<file path="src/rtl/uart_apb_pkg.sv">
// uart_apb_pkg
//   Shared definitions for the UART APB initiator and anything that talks to it:
//   - apb_state_t   : initiator FSM state encoding
//   - TIMEOUT_CYCLES_DEF : default ACCESS wait budget for the timeout build
//   - REG_*         : UART register byte offsets, for drivers and benches
package uart_apb_pkg;

    typedef enum logic [1:0] {
        IDLE   = 2'd0,
        SETUP  = 2'd1,
        ACCESS = 2'd2,
        RESP   = 2'd3
    } apb_state_t;

    localparam int unsigned TIMEOUT_CYCLES_DEF = 16;

    localparam logic [31:0] REG_THR_RBR = 32'h0000_0000;
    localparam logic [31:0] REG_IER     = 32'h0000_0004;
    localparam logic [31:0] REG_FCR     = 32'h0000_0008;
    localparam logic [31:0] REG_LCR     = 32'h0000_000C;
    localparam logic [31:0] REG_LSR     = 32'h0000_0014;
    localparam logic [31:0] REG_DLL     = 32'h0000_0020;
    localparam logic [31:0] REG_DLH     = 32'h0000_0024;
    localparam logic [31:0] REG_PWREMU  = 32'h0000_0030;

endpackage

</file>
<file path="src/rtl/uart_apb_mst_timer.sv">
// uart_apb_mst_timer
//   16-bit saturating wait counter used to bound APB ACCESS phases.
//   Only instantiated when UART_APB_MASTER_TIMEOUT_EN is defined.
//   Ports:
//     pclk, presetn : clock, asynchronous active-low reset
//     i_clr         : clear the count (has priority over i_inc)
//     i_inc         : count one more waited cycle
//     o_expired     : count has reached LIMIT-1, i.e. the current waited
//                     cycle is the LIMIT-th one
module uart_apb_mst_timer #(
    parameter int unsigned LIMIT = 16
) (
    input  logic pclk,
    input  logic presetn,
    input  logic i_clr,
    input  logic i_inc,
    output logic o_expired
);

    localparam logic [15:0] LIMIT_M1 = 16'(LIMIT - 1);

    logic [15:0] r_count;

    always_ff @(posedge pclk or negedge presetn) begin
        if (!presetn) begin
            r_count <= '0;
        end else if (i_clr) begin
            r_count <= '0;
        end else if (i_inc && (r_count != '1)) begin
            r_count <= r_count + 16'd1;
        end
    end

    // Expiry is judged against the count before this cycle is added, so the
    // LIMIT-th low-pready cycle is the one that ends the transfer.
    assign o_expired = (r_count >= LIMIT_M1);

endmodule

</file>
<file path="src/rtl/uart_apb_master.sv">
// uart_apb_master
//   APB initiator: converts a valid/ready command stream into APB SETUP/ACCESS
//   transfers and returns read data / completion status on a valid/ready
//   response channel. One transfer outstanding at a time.
//   Optional feature macro: UART_APB_MASTER_TIMEOUT_EN (bounded ACCESS wait,
//   rsp_err reports expiry). Without it ACCESS waits forever and rsp_err = 0.
//   Ports:
//     pclk, presetn                       : clock, async active-low reset
//     cmd_valid/cmd_ready/cmd_write/
//     cmd_addr/cmd_wdata                  : command channel
//     rsp_valid/rsp_ready/rsp_rdata/rsp_err : response channel
//     psel/penable/pwrite/paddr/pwdata/
//     pready/prdata                       : APB requester port
module uart_apb_master
    import uart_apb_pkg::*;
#(
    parameter int unsigned ADDR_W         = 32,
    parameter int unsigned DATA_W         = 32,
    parameter int unsigned TIMEOUT_CYCLES = TIMEOUT_CYCLES_DEF
) (
    input  logic              pclk,
    input  logic              presetn,
    input  logic              cmd_valid,
    output logic              cmd_ready,
    input  logic              cmd_write,
    input  logic [ADDR_W-1:0] cmd_addr,
    input  logic [DATA_W-1:0] cmd_wdata,
    output logic              rsp_valid,
    input  logic              rsp_ready,
    output logic [DATA_W-1:0] rsp_rdata,
    output logic              rsp_err,
    output logic              psel,
    output logic              penable,
    output logic              pwrite,
    output logic [ADDR_W-1:0] paddr,
    output logic [DATA_W-1:0] pwdata,
    input  logic              pready,
    input  logic [DATA_W-1:0] prdata
);

    if ((TIMEOUT_CYCLES < 2) || (TIMEOUT_CYCLES > 65535)) begin : g_bad_timeout
        $error("uart_apb_master: TIMEOUT_CYCLES must be within 2..65535");
    end

    apb_state_t        r_state;
    logic              r_psel;
    logic              r_penable;
    logic              r_pwrite;
    logic [ADDR_W-1:0] r_paddr;
    logic [DATA_W-1:0] r_pwdata;
    logic              r_rsp_valid;
    logic [DATA_W-1:0] r_rsp_rdata;

`ifdef UART_APB_MASTER_TIMEOUT_EN
    logic r_rsp_err;
    logic w_tmo_clr;
    logic w_tmo_inc;
    logic w_tmo_expired;

    // SETUP always precedes ACCESS, so clearing there is a clear on entry.
    assign w_tmo_clr = (r_state == SETUP);
    assign w_tmo_inc = (r_state == ACCESS) && !pready;

    uart_apb_mst_timer #(
        .LIMIT (TIMEOUT_CYCLES)
    ) u_timer (
        .pclk      (pclk),
        .presetn   (presetn),
        .i_clr     (w_tmo_clr),
        .i_inc     (w_tmo_inc),
        .o_expired (w_tmo_expired)
    );

    assign rsp_err = r_rsp_err;
`else
    assign rsp_err = 1'b0;
`endif

    always_ff @(posedge pclk or negedge presetn) begin
        if (!presetn) begin
            r_state     <= IDLE;
            r_psel      <= 1'b0;
            r_penable   <= 1'b0;
            r_pwrite    <= 1'b0;
            r_paddr     <= '0;
            r_pwdata    <= '0;
            r_rsp_valid <= 1'b0;
            r_rsp_rdata <= '0;
`ifdef UART_APB_MASTER_TIMEOUT_EN
            r_rsp_err   <= 1'b0;
`endif
        end else begin
            unique case (r_state)
                IDLE: begin
                    if (cmd_valid) begin
                        r_pwrite <= cmd_write;
                        r_paddr  <= cmd_addr;
                        // pwdata keeps its last write value across reads
                        if (cmd_write) begin
                            r_pwdata <= cmd_wdata;
                        end
                        r_psel   <= 1'b1;
                        r_state  <= SETUP;
                    end
                end
                SETUP: begin
                    r_penable <= 1'b1;
                    r_state   <= ACCESS;
                end
                ACCESS: begin
                    // pready on the expiry cycle still counts as completion
                    if (pready) begin
                        r_rsp_rdata <= r_pwrite ? '0 : prdata;
`ifdef UART_APB_MASTER_TIMEOUT_EN
                        r_rsp_err   <= 1'b0;
`endif
                        r_psel      <= 1'b0;
                        r_penable   <= 1'b0;
                        r_rsp_valid <= 1'b1;
                        r_state     <= RESP;
                    end
`ifdef UART_APB_MASTER_TIMEOUT_EN
                    else if (w_tmo_expired) begin
                        r_rsp_rdata <= '0;
                        r_rsp_err   <= 1'b1;
                        r_psel      <= 1'b0;
                        r_penable   <= 1'b0;
                        r_rsp_valid <= 1'b1;
                        r_state     <= RESP;
                    end
`endif
                end
                RESP: begin
                    if (rsp_ready) begin
                        r_rsp_valid <= 1'b0;
                        r_state     <= IDLE;
                    end
                end
            endcase
        end
    end

    assign cmd_ready = (r_state == IDLE);
    assign psel      = r_psel;
    assign penable   = r_penable;
    assign pwrite    = r_pwrite;
    assign paddr     = r_paddr;
    assign pwdata    = r_pwdata;
    assign rsp_valid = r_rsp_valid;
    assign rsp_rdata = r_rsp_rdata;

endmodule
</file>
<file path="config.mk">
export PLATFORM = ihp-sg13g2
export DESIGN_NAME = uart_apb_master
export DESIGN_NICKNAME = d
export VERILOG_FILES = /design/src/rtl/uart_apb_pkg.sv /design/src/rtl/uart_apb_mst_timer.sv /design/src/rtl/uart_apb_master.sv
export SDC_FILE = /design/constraint.sdc
export NUM_CORES = 1
export LEC_CHECK = 0
export BUFFER_PORTS_ARGS = -buffer_cell sg13g2_buf_2
export CORE_UTILIZATION = 45
export DETAILED_ROUTE_END_ITERATION = 6
export GPL_TIMING_DRIVEN = 1
export PLACE_DENSITY_LB_ADDON = 0.08
export SLEW_MARGIN = 25
export SYNTH_ARGS = -nofsm -noshare
export SYNTH_HDL_FRONTEND = slang
export SYNTH_HIERARCHICAL = 1
export SYNTH_SLANG_ARGS = --single-unit
</file>
<file path="constraint.sdc">
create_clock -name pclk -period 1 [get_ports pclk]
set_input_delay 0.1 -clock pclk [delete_from_list [all_inputs] [get_ports pclk]]
set_output_delay 0.1 -clock pclk [all_outputs]
set_load 0.05 [all_outputs]
</file>
<file path="ihp-sg13g2_excerpts/config.mk">
# From ihp-sg13g2/config.mk (excerpt)
# A value set with ?= is a default, which the design's own settings replace.
export DONT_USE_CELLS += \
sg13g2_lgcp_1 \
sg13g2_sighold \
sg13g2_slgcp_1 \
sg13g2_dfrbp_2
export MIN_ROUTING_LAYER    ?= Metal2
export MAX_ROUTING_LAYER    ?= Metal5
</file>
<file path="ihp-sg13g2_excerpts/tech.lef">
# From ihp-sg13g2/lef/sg13g2_tech.lef (excerpt)
LAYER Metal2
  TYPE ROUTING ;
  DIRECTION VERTICAL ;
  PITCH 0.48 ;
  WIDTH 0.20 ;
END Metal2
LAYER Metal3
  TYPE ROUTING ;
  DIRECTION HORIZONTAL ;
  PITCH 0.42 ;
  WIDTH 0.20 ;
END Metal3
LAYER Metal4
  TYPE ROUTING ;
  DIRECTION VERTICAL ;
  PITCH 0.48 ;
  WIDTH 0.20 ;
END Metal4
LAYER Metal5
  TYPE ROUTING ;
  DIRECTION HORIZONTAL ;
  PITCH 0.42 ;
  WIDTH 0.20 ;
END Metal5
# From ihp-sg13g2/lef/sg13g2_stdcell.lef (excerpt)
SITE CoreSite
  CLASS CORE ;
  SIZE 0.48 BY 3.78 ;
END CoreSite
</file>
<file path="ihp-sg13g2_excerpts/setRC.tcl">
# From ihp-sg13g2/setRC.tcl (excerpt)
# Resistance in kohm and capacitance in pF, per um of wire. Final timing uses extracted values instead.
set_layer_rc -layer Metal2 -resistance 2.53519E-03 -capacitance 1.69121E-04
set_layer_rc -layer Metal3 -resistance 1.54329E-03 -capacitance 1.82832E-04
set_layer_rc -layer Metal4 -resistance 6.31424E-04 -capacitance 1.66454E-04
set_layer_rc -layer Metal5 -resistance 6.84051E-04 -capacitance 8.57431E-05
set_wire_rc -signal -resistance 2.07259E-03 -capacitance 1.73072E-04
set_wire_rc -clock -resistance 2.48603E-03 -capacitance 1.44812E-04
</file>
<file path="ihp-sg13g2_excerpts/cells.lib">
/* Excerpt of the cell library that the flow read, with its values unchanged. Cells: for some kinds
   of gate, the type with the most instances after synthesis of run 1. It also covers part of the
   worst setup path after synthesis of run 1. Delay tables are given for some arcs of that path.
   Where several tables fit an arc's edges, the slowest sets its delay; tables that set no delay on
   this path are left out. Other cells, attributes and tables are omitted. */
/* ihp-sg13g2/lib/sg13g2_stdcell_typ_1p20V_25C.lib */
library (sg13g2_stdcell_typ_1p20V_25C) {
  delay_model : table_lookup;
  capacitive_load_unit (1,pf);
  leakage_power_unit : "1pW";
  time_unit : "1ns";
  voltage_unit : "1V";
  input_threshold_pct_fall : 50;
  input_threshold_pct_rise : 50;
  nom_temperature : 25;
  nom_voltage : 1.2;
  output_threshold_pct_fall : 50;
  output_threshold_pct_rise : 50;
  slew_lower_threshold_pct_fall : 20;
  slew_lower_threshold_pct_rise : 20;
  slew_upper_threshold_pct_fall : 80;
  slew_upper_threshold_pct_rise : 80;
  operating_conditions (sg13g2_stdcell_typ_1p20V_25C) {
    process : 1;
    temperature : 25;
    voltage : 1.2;
  }
  lu_table_template (TIMING_DELAY_7x7ds1) {
    variable_1 : input_net_transition;
    variable_2 : total_output_net_capacitance;
  }
  cell (sg13g2_buf_8) {
    area : 23.5872;
    pin (X) {
      direction : "output";
      function : "A";
      timing () {
        related_pin : "A";
        timing_sense : positive_unate;
        timing_type : combinational;
        cell_fall (TIMING_DELAY_7x7ds1) {
          index_1 ("0.0186, 0.0966, 0.174, 0.3294, 0.6408, 1.263, 2.5074");
          index_2 ("0.001, 0.1872, 0.312, 0.5184, 0.864, 1.44, 2.4");
          values ( \
            "0.0630408, 0.128584, 0.164302, 0.222447, 0.319423, 0.480942, 0.749679", \
            "0.100198, 0.166951, 0.202729, 0.260967, 0.357986, 0.519298, 0.787991", \
            "0.124937, 0.193854, 0.229647, 0.287936, 0.384826, 0.546217, 0.814808", \
            "0.160674, 0.234479, 0.270332, 0.328381, 0.425315, 0.58644, 0.855168", \
            "0.209615, 0.292884, 0.329405, 0.386781, 0.483137, 0.643491, 0.912004", \
            "0.270826, 0.368124, 0.405768, 0.465241, 0.5607, 0.720198, 0.98756", \
            "0.347584, 0.465706, 0.509064, 0.569767, 0.666411, 0.82741, 1.09411" \
          );
        }
      }
    }
    pin (A) {
      direction : "input";
      capacitance : 0.00856578;
    }
  }
  cell (sg13g2_dfrbpq_1) {
    area : 48.9888;
    cell_leakage_power : 510.516;
    pin (Q) {
      direction : "output";
      function : "IQ";
    }
    pin (CLK) {
      direction : "input";
      capacitance : 0.00276968;
    }
    pin (D) {
      direction : "input";
      capacitance : 0.00141962;
    }
    pin (RESET_B) {
      direction : "input";
      capacitance : 0.00508666;
    }
    ff (IQ,IQN) {
      clear : "RESET_B'";
      clocked_on : "CLK";
      next_state : "D";
    }
  }
  cell (sg13g2_mux2_1) {
    area : 18.144;
    cell_leakage_power : 246.339;
    pin (X) {
      direction : "output";
      function : "(!S*A0)+(S*A1)";
      timing () {
        related_pin : "S";
        timing_sense : negative_unate;
        timing_type : combinational;
        when : "(A0 * !A1)";
        cell_fall (TIMING_DELAY_7x7ds1) {
          index_1 ("0.0186, 0.0966, 0.174, 0.3294, 0.6408, 1.263, 2.5074");
          index_2 ("0.001, 0.0234, 0.039, 0.0648, 0.108, 0.18, 0.3");
          values ( \
            "0.138607, 0.204684, 0.240811, 0.299048, 0.395457, 0.555442, 0.821987", \
            "0.171992, 0.237997, 0.274246, 0.332492, 0.428918, 0.58914, 0.855724", \
            "0.193266, 0.259153, 0.295551, 0.353757, 0.450214, 0.610351, 0.876965", \
            "0.223782, 0.289763, 0.326061, 0.384371, 0.480781, 0.640974, 0.90745", \
            "0.268417, 0.334422, 0.370815, 0.429111, 0.525507, 0.685743, 0.952196", \
            "0.330238, 0.396961, 0.433315, 0.491585, 0.588106, 0.748273, 1.01484", \
            "0.412935, 0.481315, 0.517845, 0.576458, 0.672935, 0.833431, 1.0999" \
          );
        }
      }
    }
    pin (A0) {
      direction : "input";
      capacitance : 0.00278055;
    }
    pin (A1) {
      direction : "input";
      capacitance : 0.00288461;
    }
    pin (S) {
      direction : "input";
      capacitance : 0.00505031;
    }
  }
  cell (sg13g2_nand2_1) {
    area : 7.2576;
    cell_leakage_power : 81.2456;
    pin (Y) {
      direction : "output";
      function : "!(A*B)";
    }
    pin (A) {
      direction : "input";
      capacitance : 0.00288593;
    }
    pin (B) {
      direction : "input";
      capacitance : 0.00297812;
    }
  }
}
</file>
Yosys cells after proc, flatten, opt, wreduce, memory -nomap -nowiden
Index checks and enable logic that the tools add are counted.

operators by class
  equality and inequality tests = 6
  mux-type cells = 12
  reductions and logical operators = 11

operator list
  cell                                            count
  two-way mux 32 bit                              1
  AND reduction 3 bit                             4
  one-hot mux 2 bit (4 select lines)              1
  two-way mux 2 bit                               3
  inequality test 2 bit (second input constant)   3
  one-hot mux 1 bit (2 select lines)              3
  AND reduction 2 bit                             3
  nonzero test 2 bit                              3
  == test 2 bit (second input constant)           2
  two-way mux 1 bit                               4
  == test 2 x 1 -> 1 bit (second input constant)  1
  logical NOT 2 bit                               1

storage, ports and cells
  bits in registers = 102
  bits of input ports = 102
  output and inout bits = 102
  logic and storage cells = 37

Depth between registers and ports, before layout
Gate-level depths: netlist of run 1.

  word-level depth = 3
  mapped depth = 6
  gate-level depth less buffers = 3

Worst setup path before layout of run 1
No wires, ideal clock.

  path type = register -> register
  start = reg r_state[1]
  end = reg r_pwdata[10], in the netlist pwdata[10]
  library setup time = 0.123 ns
  arrival = 0.971 ns
  required time = 0.877 ns
  setup slack = -0.094 ns
  cell stages (with the launch flop) = 7
  path buffers = 3
  clock period less this slack = 1.094 ns
  cells stage by stage = dfrbpq_1 -> buf_8 -> nor2_2 -> and3_1 -> buf_8 -> buf_16 -> mux2_1

between the ends
  cells in the longest elaborated chain, start to end = 2

ends and longest elaborated chain
  item                           line                    RTL
  from (decl)                    uart_apb_master.sv:45   apb_state_t r_state;
  from (signal assigned)         uart_apb_master.sv:81   r_state <= IDLE;
  from (signal assigned)         uart_apb_master.sv:103  r_state <= SETUP;
  from (signal assigned)         uart_apb_master.sv:108  r_state <= ACCESS;
  logical NOT 2 bit              n/a
  named net cmd_ready            uart_apb_master.sv:24   output logic cmd_ready,
  AND reduction 3 bit (no line)  n/a
  to (signal assigned)           uart_apb_master.sv:100  r_pwdata <= cmd_wdata;
  to (decl)                      uart_apb_master.sv:50   logic [DATA_W-1:0] r_pwdata;

The timed path passes the listed nets, and every way through them passes these cells.
A chain may end at the register's enable or synchronous reset.

Worst setup path in the final report of run 1
  start = reg r_state[0]
  end = reg r_pwdata[2], in the netlist pwdata[2]

between the ends
  cells in the longest elaborated chain, start to end = 2

ends and longest elaborated chain
  item                           line                   RTL
  logical NOT 2 bit              uart_apb_master.sv:93  unique case (r_state)
  AND reduction 3 bit (no line)  n/a

Every way passes these cells.

Cells and area after synthesis of run 1, for the excerpt's cell types
instances and area
  cell              count  area of all instances (um^2)
  dfrbpq_1          102    4996.9
  mux2_1            61     1106.8
  nand2_1           35     254.0
  buf_8             5      117.9
  other types (15)  102    1063.2
  total             305    7538.8

Cell delays on the worst setup path before layout of run 1
No wires, ideal clock.

start of the path
  path type = register -> register
  clock arrival at the launching flip-flop = 0.0000 ns

arc by arc
  cell      timing arc  edge in and out  input slew (ns)  fanout  load capacitance (pF)  cell delay (ns)
  dfrbpq_1  CLK->Q      rise->fall       0.0000           1       0.0084                 0.1635
  buf_8     A->X        fall->fall       0.0358           9       0.0282                 0.0808
  nor2_2    B->Y        fall->rise       0.0267           3       0.0585                 0.2052
  and3_1    C->X        rise->rise       0.2553           1       0.0087                 0.1966
  buf_8     A->X        rise->rise       0.0571           6       0.0673                 0.1007
  buf_16    A->X        rise->rise       0.0478           10      0.0510                 0.0800
  mux2_1    S->X        rise->fall       0.0278           1       0.0014                 0.1438

end of the path
  arrival = 0.9706 ns
  required time = 0.8766 ns
  setup slack = -0.0940 ns

==> results of run 1 <==
-- area by class of cell --
class,instances,area share
repair buffers,349,0.340
tie cells,1,0.000626
inverters,4,0.00188
flip-flops and latches,102,0.431
clock inverters,10,0.00469
clock buffers,17,0.0338
multi-input cells,179,0.188
-- per-stage QoR --
stage	util	hold slack, ns	cell area (sq um)
after floorplan	-	0.197	7540
after CTS	0.717	0.0124	11600
after detailed placement	0.590	0.277	9490
final	0.720	0.0250	11600
after global placement	0.590	0.272	9490
after global routing	0.720	0.0340	11600
-- routing by layer --
metal / wire, um / global-route usage
Metal4: 196 / 0
Metal2: 10200 / 0.232
Metal3: 7640 / 0.134
Metal5: 0 / 0
-- how the worst min path moves through the flow --
stage,startpoint,endpoint,slack [ns],cells past startpoint
3_3_place_gp,rsp_rdata[6],rsp_rdata[6],0.27,2
2_1_floorplan,presetn,paddr[0],0.20,0
6_report,cmd_valid,psel,0.02,3
4_1_cts,presetn,pwdata[28],0.01,1
3_5_place_dp,rsp_rdata[11],rsp_rdata[11],0.28,2
5_1_grt,cmd_valid,psel,0.03,3
-- repair_timing --
| item | 4_1_cts | 5_1_grt |
|---|---|---|
| setup endpoints to repair | 32 | 33 |
| endpoints found under the hold margin | 98 | 1 |
| hold buffers | 98 | 1 |
| setup buffers | 0 | 0 |
| gates resized for setup | 4 | 11 |
| pin swaps | 0 | 0 |
-- cells in the mapped netlist --
cell type,count
mux2_1,61
a22oi_1,1
buf_8,5
nand2_1,35
and3_1,1
o21ai_1,34
dfrbpq_1,102
nand2_2,1
tielo,1
nor2_2,1
a21o_1,1
buf_1,10
buf_16,3
mux2_2,4
buf_2,1
inv_1,4
nand3b_1,2
nand2b_1,34
a21oi_1,4
-- cells by family after synthesis --
kind of cell	synth area share
flip-flops	0.663
buffers and inverters	0.0474
AND/OR/NAND/NOR	0.0826
other	0.000963
AO/OA/AOI/OAI	0.0489
multiplexers	0.157
-- state kept, by name, summed over array words and instances, names as in the netlist --
signal and cells:
rsp_rdata 32, psel 1, rsp_valid 1, pwrite 1, penable 1, r_state 2, pwdata 32, paddr 32
-- power breakdown --
group / internal [mW] / switching (mW) / total, mW
logic: 2.72 / 4.88 / 7.60
registers: 8.33 / 0.691 / 9.02
clock network: 1.24 / 0.965 / 2.20
total: 12.3 / 6.53 / 18.8
-- critical path: cells and delay by family, from the launching register on --
kind,cells,cell delay (ns)
buffers and inverters,1,0.17
multiplexers,1,0.17
flip-flops,1,0.18
AND/OR/NAND/NOR,2,0.29
==> results, run 1 <==
- TritonCTS built the clock tree.
- The checks that failed: max-fanout violations.
- After the flow finishes, the layout carries non-filler instances totaling 662.
- The number of antenna diodes is 0.
- Measured against its own limit, the worst slew margin works out to 0.912.
- The final layout net count is 756.
- The flow ran to the end, but the final reports show violations.
- After filler insertion, the fill cell instance count of the layout stands at 673.
- The initial DRC count is 120.
- The number of antenna violations at the first check in global routing was 0.
- The HPWL reported at the end of detailed placement is 13300 um.
- For the pin with the worst max-slew slack, the measured transition is 0.219 ns.
- The capturing instance or port of the critical path is pwdata[2].
- In this run the cell area of the synthesized design comes to 7540 sq um.
- The floorplan has 33 rows.
- The detailed-route wire length per cell is 27.3 um.
- The number of detailed-routing iterations run before antenna repair is 4.
- Ranked by total cell area, the synthesized netlist is headed by dfrbpq_1 66%, mux2_1 15%, nand2b_1 4.1%.
- In the global route stage, overall resource usage came out at 0.0887.
- The highest achievable clock rate is 1080 MHz.
- The number of DRC violations after detailed routing is 0.
- In this run the static leakage power is 398 nW.
- The data arrival time of the worst path is 1.14 ns.
- The post-route fraction of the period consumed by the critical path is 0.929.
- For the worst-skew pair, the clock arrives at the later sink with an insertion delay of 0.33 ns.
- The final layout contains routed wiring with a total length of 18100 um.
- Data on the critical path is required at its endpoint by 1.21 ns.
- The endpoint type of the worst setup path is a flip-flop.
- The largest single stage delay on the critical path is 0.23 ns.
- The number of I/O port buffers is 202.
- Across the whole layout, storage elements account for 5000 sq um.
- The number of global-route vias before repair is 3637.
- In this run the power density over the cells is 1620 nW/um^2.
- Compared with the post-synthesis result, the final layout area differs by 53.9%.
- Counting I/O delays and the setup requirement, the final critical path takes 0.929 ns.
- The region available for standard cell placement spans 16100 sq um.
- In the final timing run, aggregate negative setup slack is 0 ns.
- The area share of the leading cell type in the synthesized netlist is 0.663.
- Among all stages on the critical path, the largest delay is contributed by and3_2.
- The worst-case IR drop observed on VDD is 23400 uV.
- At the end of routability-driven placement, the weighted congestion stood at 0.555.
- From bottom edge to top edge, the die measures 164 um.
- CTS placed an instance of buf_4 at the clock tree root.
- The number of nets produced by synthesis is 407.
- The via density per instance is 5.09.
- The max-fanout violation count is 1.
- The area enclosed by the die boundary is 27000 sq um.
- The average footprint of a synthesized cell is 24.7 sq um.
- The via count is 3372.
- For this configuration, the core starts out at a cell density of 0.468.
- The total count of max-transition violations in the final report is 0.
- The yosys synthesis warning count is 3.
- The total grt overflow is 0.
- The width of the die is 164 um.
- In this run the worst path has a maximum fanout of 8.
- The library cell used most frequently in the layout, excluding fill and tap cells, is buf_2.
- In this run the critical register-to-register path is launched from r_state[0].
- The total count of hold-check failures in the final report was 0.
- TritonCTS created 17 clock buffers.
- The design draws 18.8 mW.
- The longest clock path from root to sink contains 2 buffers.
- Setup slack on the worst reg-to-reg path comes out at 0.07 ns.
- The minimum setup slack in the final design is 0.0714 ns.
- The clock skew after layout is 0.00218 ns.
- The global-route wire length before repair is 26400 um.
- Tap insertion was completed with 0 tapcells.
- Tracing the worst setup path back leads to its startpoint at r_state[0].
- The number of synthesized register bits is 102.
- The number of different library cells in the post-synthesis netlist is 19.
- The signal on the critical path passes through nor2_2 -> and3_2 -> buf_4 -> mux2_1.
- In the layout the commonest cells are 214 x buf_2, 101 x dfrbpq_1, 99 x dlygate4sd3_1.
- The placed cell count is 536.
- The type of the worst setup path is flip-flop to flip-flop.
- Timing analysis after detailed placement gives a worst setup slack of -0.0251 ns.
- Setup violations remaining at the end of the flow were counted as 0.
- The share of cells above drive strength 1 is 0.381.
- The share of synthesized area occupied by flip-flops and latches is 0.663.
- The footprint of the multi-input gates is 2180 sq um.
- The antenna violation net count after detailed routing is 0.
- The class of the tightest hold or removal check is input port to flip-flop.
- The largest net degree at the start of global routing is 17.
- The biggest area consumer among synthesized cells is dfrbpq_1.
- The worst setup path is launched from a flip-flop.
- In this run the count of I/O pins placed on the die edge is 204.
- Synthesis produced a netlist whose cell count is 305.
- The count of H-tree levels built during CTS is 4.
- The number of max-cap violations is 0.
- Setup repair after global routing could not meet its margin everywhere.
- The worst register-to-register path has a depth of 4.
- The tree built by TritonCTS fans out to 102 sinks.
- The end of the worst register-to-register path is pwdata[2].
- Clock-pin slew was measured on the worst setup and hold paths at 0.04 ns.
Power figures use the tool's default switching activity.
==> run 2: changes to the inputs <==
REMOVE_ABC_BUFFERS = 1   (was unset)
==> run 2 against run 1 <==
The flow still finishes with violations (max-fanout violations). Design area grew 0.50%. Largest cell class unchanged. Clock power is essentially flat. Sequential share of layout area shrank 0.21 points. Power up 0.81%. Largest power group unchanged.
==> results, run 2 (synthesis results as in run 1) <==
- Outcome: finished, violations left (unchanged).
- Failing checks: max-fanout violations (unchanged).
- The post-route setup TNS is 0 ns (unchanged).
- The post-route fraction of the period consumed by the critical path is 0.933 (was 0.929).
- The register area is 5000 sq um (unchanged).
- The number of antenna violations at the first check in global routing was 0 (unchanged).
- The layer carrying the most global-route usage is Metal2 (unchanged).
- The height of the die is 164 um (unchanged).
- The number of antenna diodes is 0 (unchanged).
- The number of max-cap violations came to 0 (unchanged).
- The class of the tightest hold or removal check is input port to asynchronous set/reset pin (was input port to flip-flop).
- The count of H-tree levels built during CTS was 4 (unchanged).
- The maximum clock path buffer count came to 2 (unchanged).
- The highest achievable clock rate came to 1070 MHz (was 1080 MHz).
- The placed cell count came to 540 (was 536).
- The number of I/O port buffers is 202 (unchanged).
- The nature of the critical path startpoint is a flip-flop (unchanged).
- The relative slew slack is 0.913 (was 0.912).
- The clock-pin slew of the registers on the worst-case setup and hold paths is 0.04 ns (about the same).
- The worst ir drop on vdd is 34900 uV (was 23400 uV).
- The Metal4 global-route usage is 0 (unchanged).
- The filler cell count in the final layout came to 660 (was 673).
- The number of global-route vias before repair came to 3781 (was 3637).
- The buffer type at the clock tree root is buf_4 (unchanged).
- The total number of placement rows is 33 (unchanged).
- The clock tree from TritonCTS was done (unchanged).
- The global-route wire length before repair came to 27200 um (was 26400 um).
- The area enclosed by the die boundary was 27000 sq um (unchanged).
- The clock skew after layout is 0.00427 ns (was 0.00218 ns).
- The via density per instance was 5.08 (was 5.09).
- The number of DRC violations after detailed routing is 0 (unchanged).
- The slew at the pin closest to its max-slew limit is 0.219 ns (about the same).
- The number of top-level pins was 204 (unchanged).
- The commonest non-fill, non-tap cell in the layout is buf_2 (unchanged).
- The worst endpoint required time is 1.22 ns (was 1.21 ns).
- The clock latency on the worst-skew pair is 0.33 ns (about the same).
- The antenna violation net count after detailed routing is 0 (unchanged).
- The leakage power of the design is 398 nW (about the same).
- The number of standard cells in the final layout excluding fillers is 665 (was 662).
- The sink count of the clock tree is 102 (unchanged).
- The max-fanout violation count is 1 (unchanged).
- The starting density of the core is 0.468 (unchanged).
- The via count was 3378 (was 3372).
- The total count of hold-check failures in the final report came to 0 (unchanged).
- The worst hold slack came to 0.0253 ns (was 0.0250 ns).
- The detailed-route wire length per cell is 27.7 um (was 27.3 um).
- The ratio of total power to cell area is 1630 nW/um^2 (was 1620 nW/um^2).
- The clock period minus final worst setup slack is 0.933 ns (was 0.929 ns).
- The footprint of the multi-input gates was 2180 sq um (unchanged).
- The instance area at placement is 9570 sq um (was 9490 sq um).
- The final layout net count is 759 (was 756).
- The setup slack after placement is 0.0354 ns (was -0.0251 ns).
- The final setup violation count is 0 (unchanged).
- The largest net degree at the start of global routing is 17 (unchanged).
- The core area is 16100 sq um (unchanged).
- The total count of max-transition violations in the final report is 0 (unchanged).
- The endpoint type of the worst setup path is a flip-flop (unchanged).
- The data arrival time of the worst path is 1.15 ns (was 1.14 ns).
- The total clock buffers created by CTS is 17 (unchanged).
- The placer congestion estimate is 0.546 (was 0.555).
- The width of the die is 164 um (unchanged).
- The total routed wirelength is 18400 um (was 18100 um).
- The initial DRC count was 118 (was 120).
- Most frequent cells in the layout: 219 x buf_2, 101 x dfrbpq_1, 98 x dlygate4sd3_1 (was 214 x buf_2, 101 x dfrbpq_1, 99 x dlygate4sd3_1).
- Setup repair after global routing missed its margin: no (was yes).
- The Metal3 track demand over resource is 0.141 (was 0.134).
- The number of well-tap cells placed is 0 (unchanged).
- The HPWL reported at the end of detailed placement is 13300 um (about the same).
- The total global-route track usage was 0.0915 (was 0.0887).
- The number of detailed-routing iterations run before antenna repair came to 4 (unchanged).
- The post-synthesis to final-layout area growth is 54.7% (was 53.9%).
- The share of cells above drive strength 1 is 0.386 (was 0.381).
- The number of cell instances on the worst register-to-register path is 6 (was 4).
- The area of all placed cells without fillers is 11700 sq um (was 11600 sq um).
- The type of the worst setup path is flip-flop to flip-flop (unchanged).
- The Metal2 layer usage reported by global route came to 0.235 (was 0.232).
- The minimum setup slack in the final design is 0.0667 ns (was 0.0714 ns).
- The total grt overflow came to 0 (unchanged).
- The highest net fanout along the worst path came to 8 (unchanged).
run 2: cell count changes in the layout (fill, tap and decap cells not counted):
| cell | change |
|---|---|
| buf_1 | -1 |
| buf_8 | +4 |
| buf_2 | +5 |
| buf_4 | -4 |
| dlygate4sd3_1 | -1 |
run 2: final timing paths:
| check | from | end | slack (ns) |
|---|---|---|---|
| hold reg to reg | rsp_rdata[31] | rsp_rdata[31] | 0.29 |
| max in group asynchronous | presetn | rsp_rdata[24] | 0.60 |
| setup reg to reg | r_state[0] | paddr[21] | 0.07 |
| setup / recovery | r_state[0] | paddr[21] | 0.07 |
| hold / removal | presetn | pwdata[9] | 0.03 |
| min in group pclk | cmd_valid | psel | 0.03 |
run 2: worst max-delay path, cell delays in order, from the launching register on:
cell	delay, ns
dfrbpq_1	0.19
nor2_2	0.07
buf_1	0.09
nand2_2	0.08
buf_8	0.10
buf_2	0.13
mux2_1	0.16
run 2: per-stage QoR:
| step | power (mW) | util |
|---|---|---|
| floorplan | 14.0 | - |
| global placement | 16.4 | 0.594 |
| detailed placement | 16.5 | 0.594 |
| CTS | 19.0 | 0.722 |
| global route | 19.7 | 0.724 |
| finish | 19.0 | 0.724 |
run 2: area by class of cell:
cell class,count,share of cell area
sequential,102,0.429
timing repair buffer,352,0.344
multi-input combinational,179,0.187
clock buffer,17,0.0336
clock inverter,10,0.00467
inverter,4,0.00187
tie,1,0.000622
run 2: timing repair:
action | CTS | global route
setup buffers | 0 | 0
endpoints found under the setup margin | 1 | 27
hold endpoints to repair | 98 | 0
hold buffers | 98 | 0
gates resized for setup | 1 | 8
pin swaps | 0 | 1
run 2: report_power, final:
| group | internal, mW | switching, mW | total, mW |
|---|---|---|---|
| clock network | 1.24 | 0.979 | 2.22 |
| registers | 8.33 | 0.722 | 9.06 |
| logic | 2.80 | 4.91 | 7.71 |
run 2: routing by layer:
layer	wire length, um	up-vias	share of wire
Metal1	-	1825	-
Metal2	10400	1532	0.56
Metal3	7950	21	0.43
Metal4	75	0	0.0041
Metal5	0	-	0
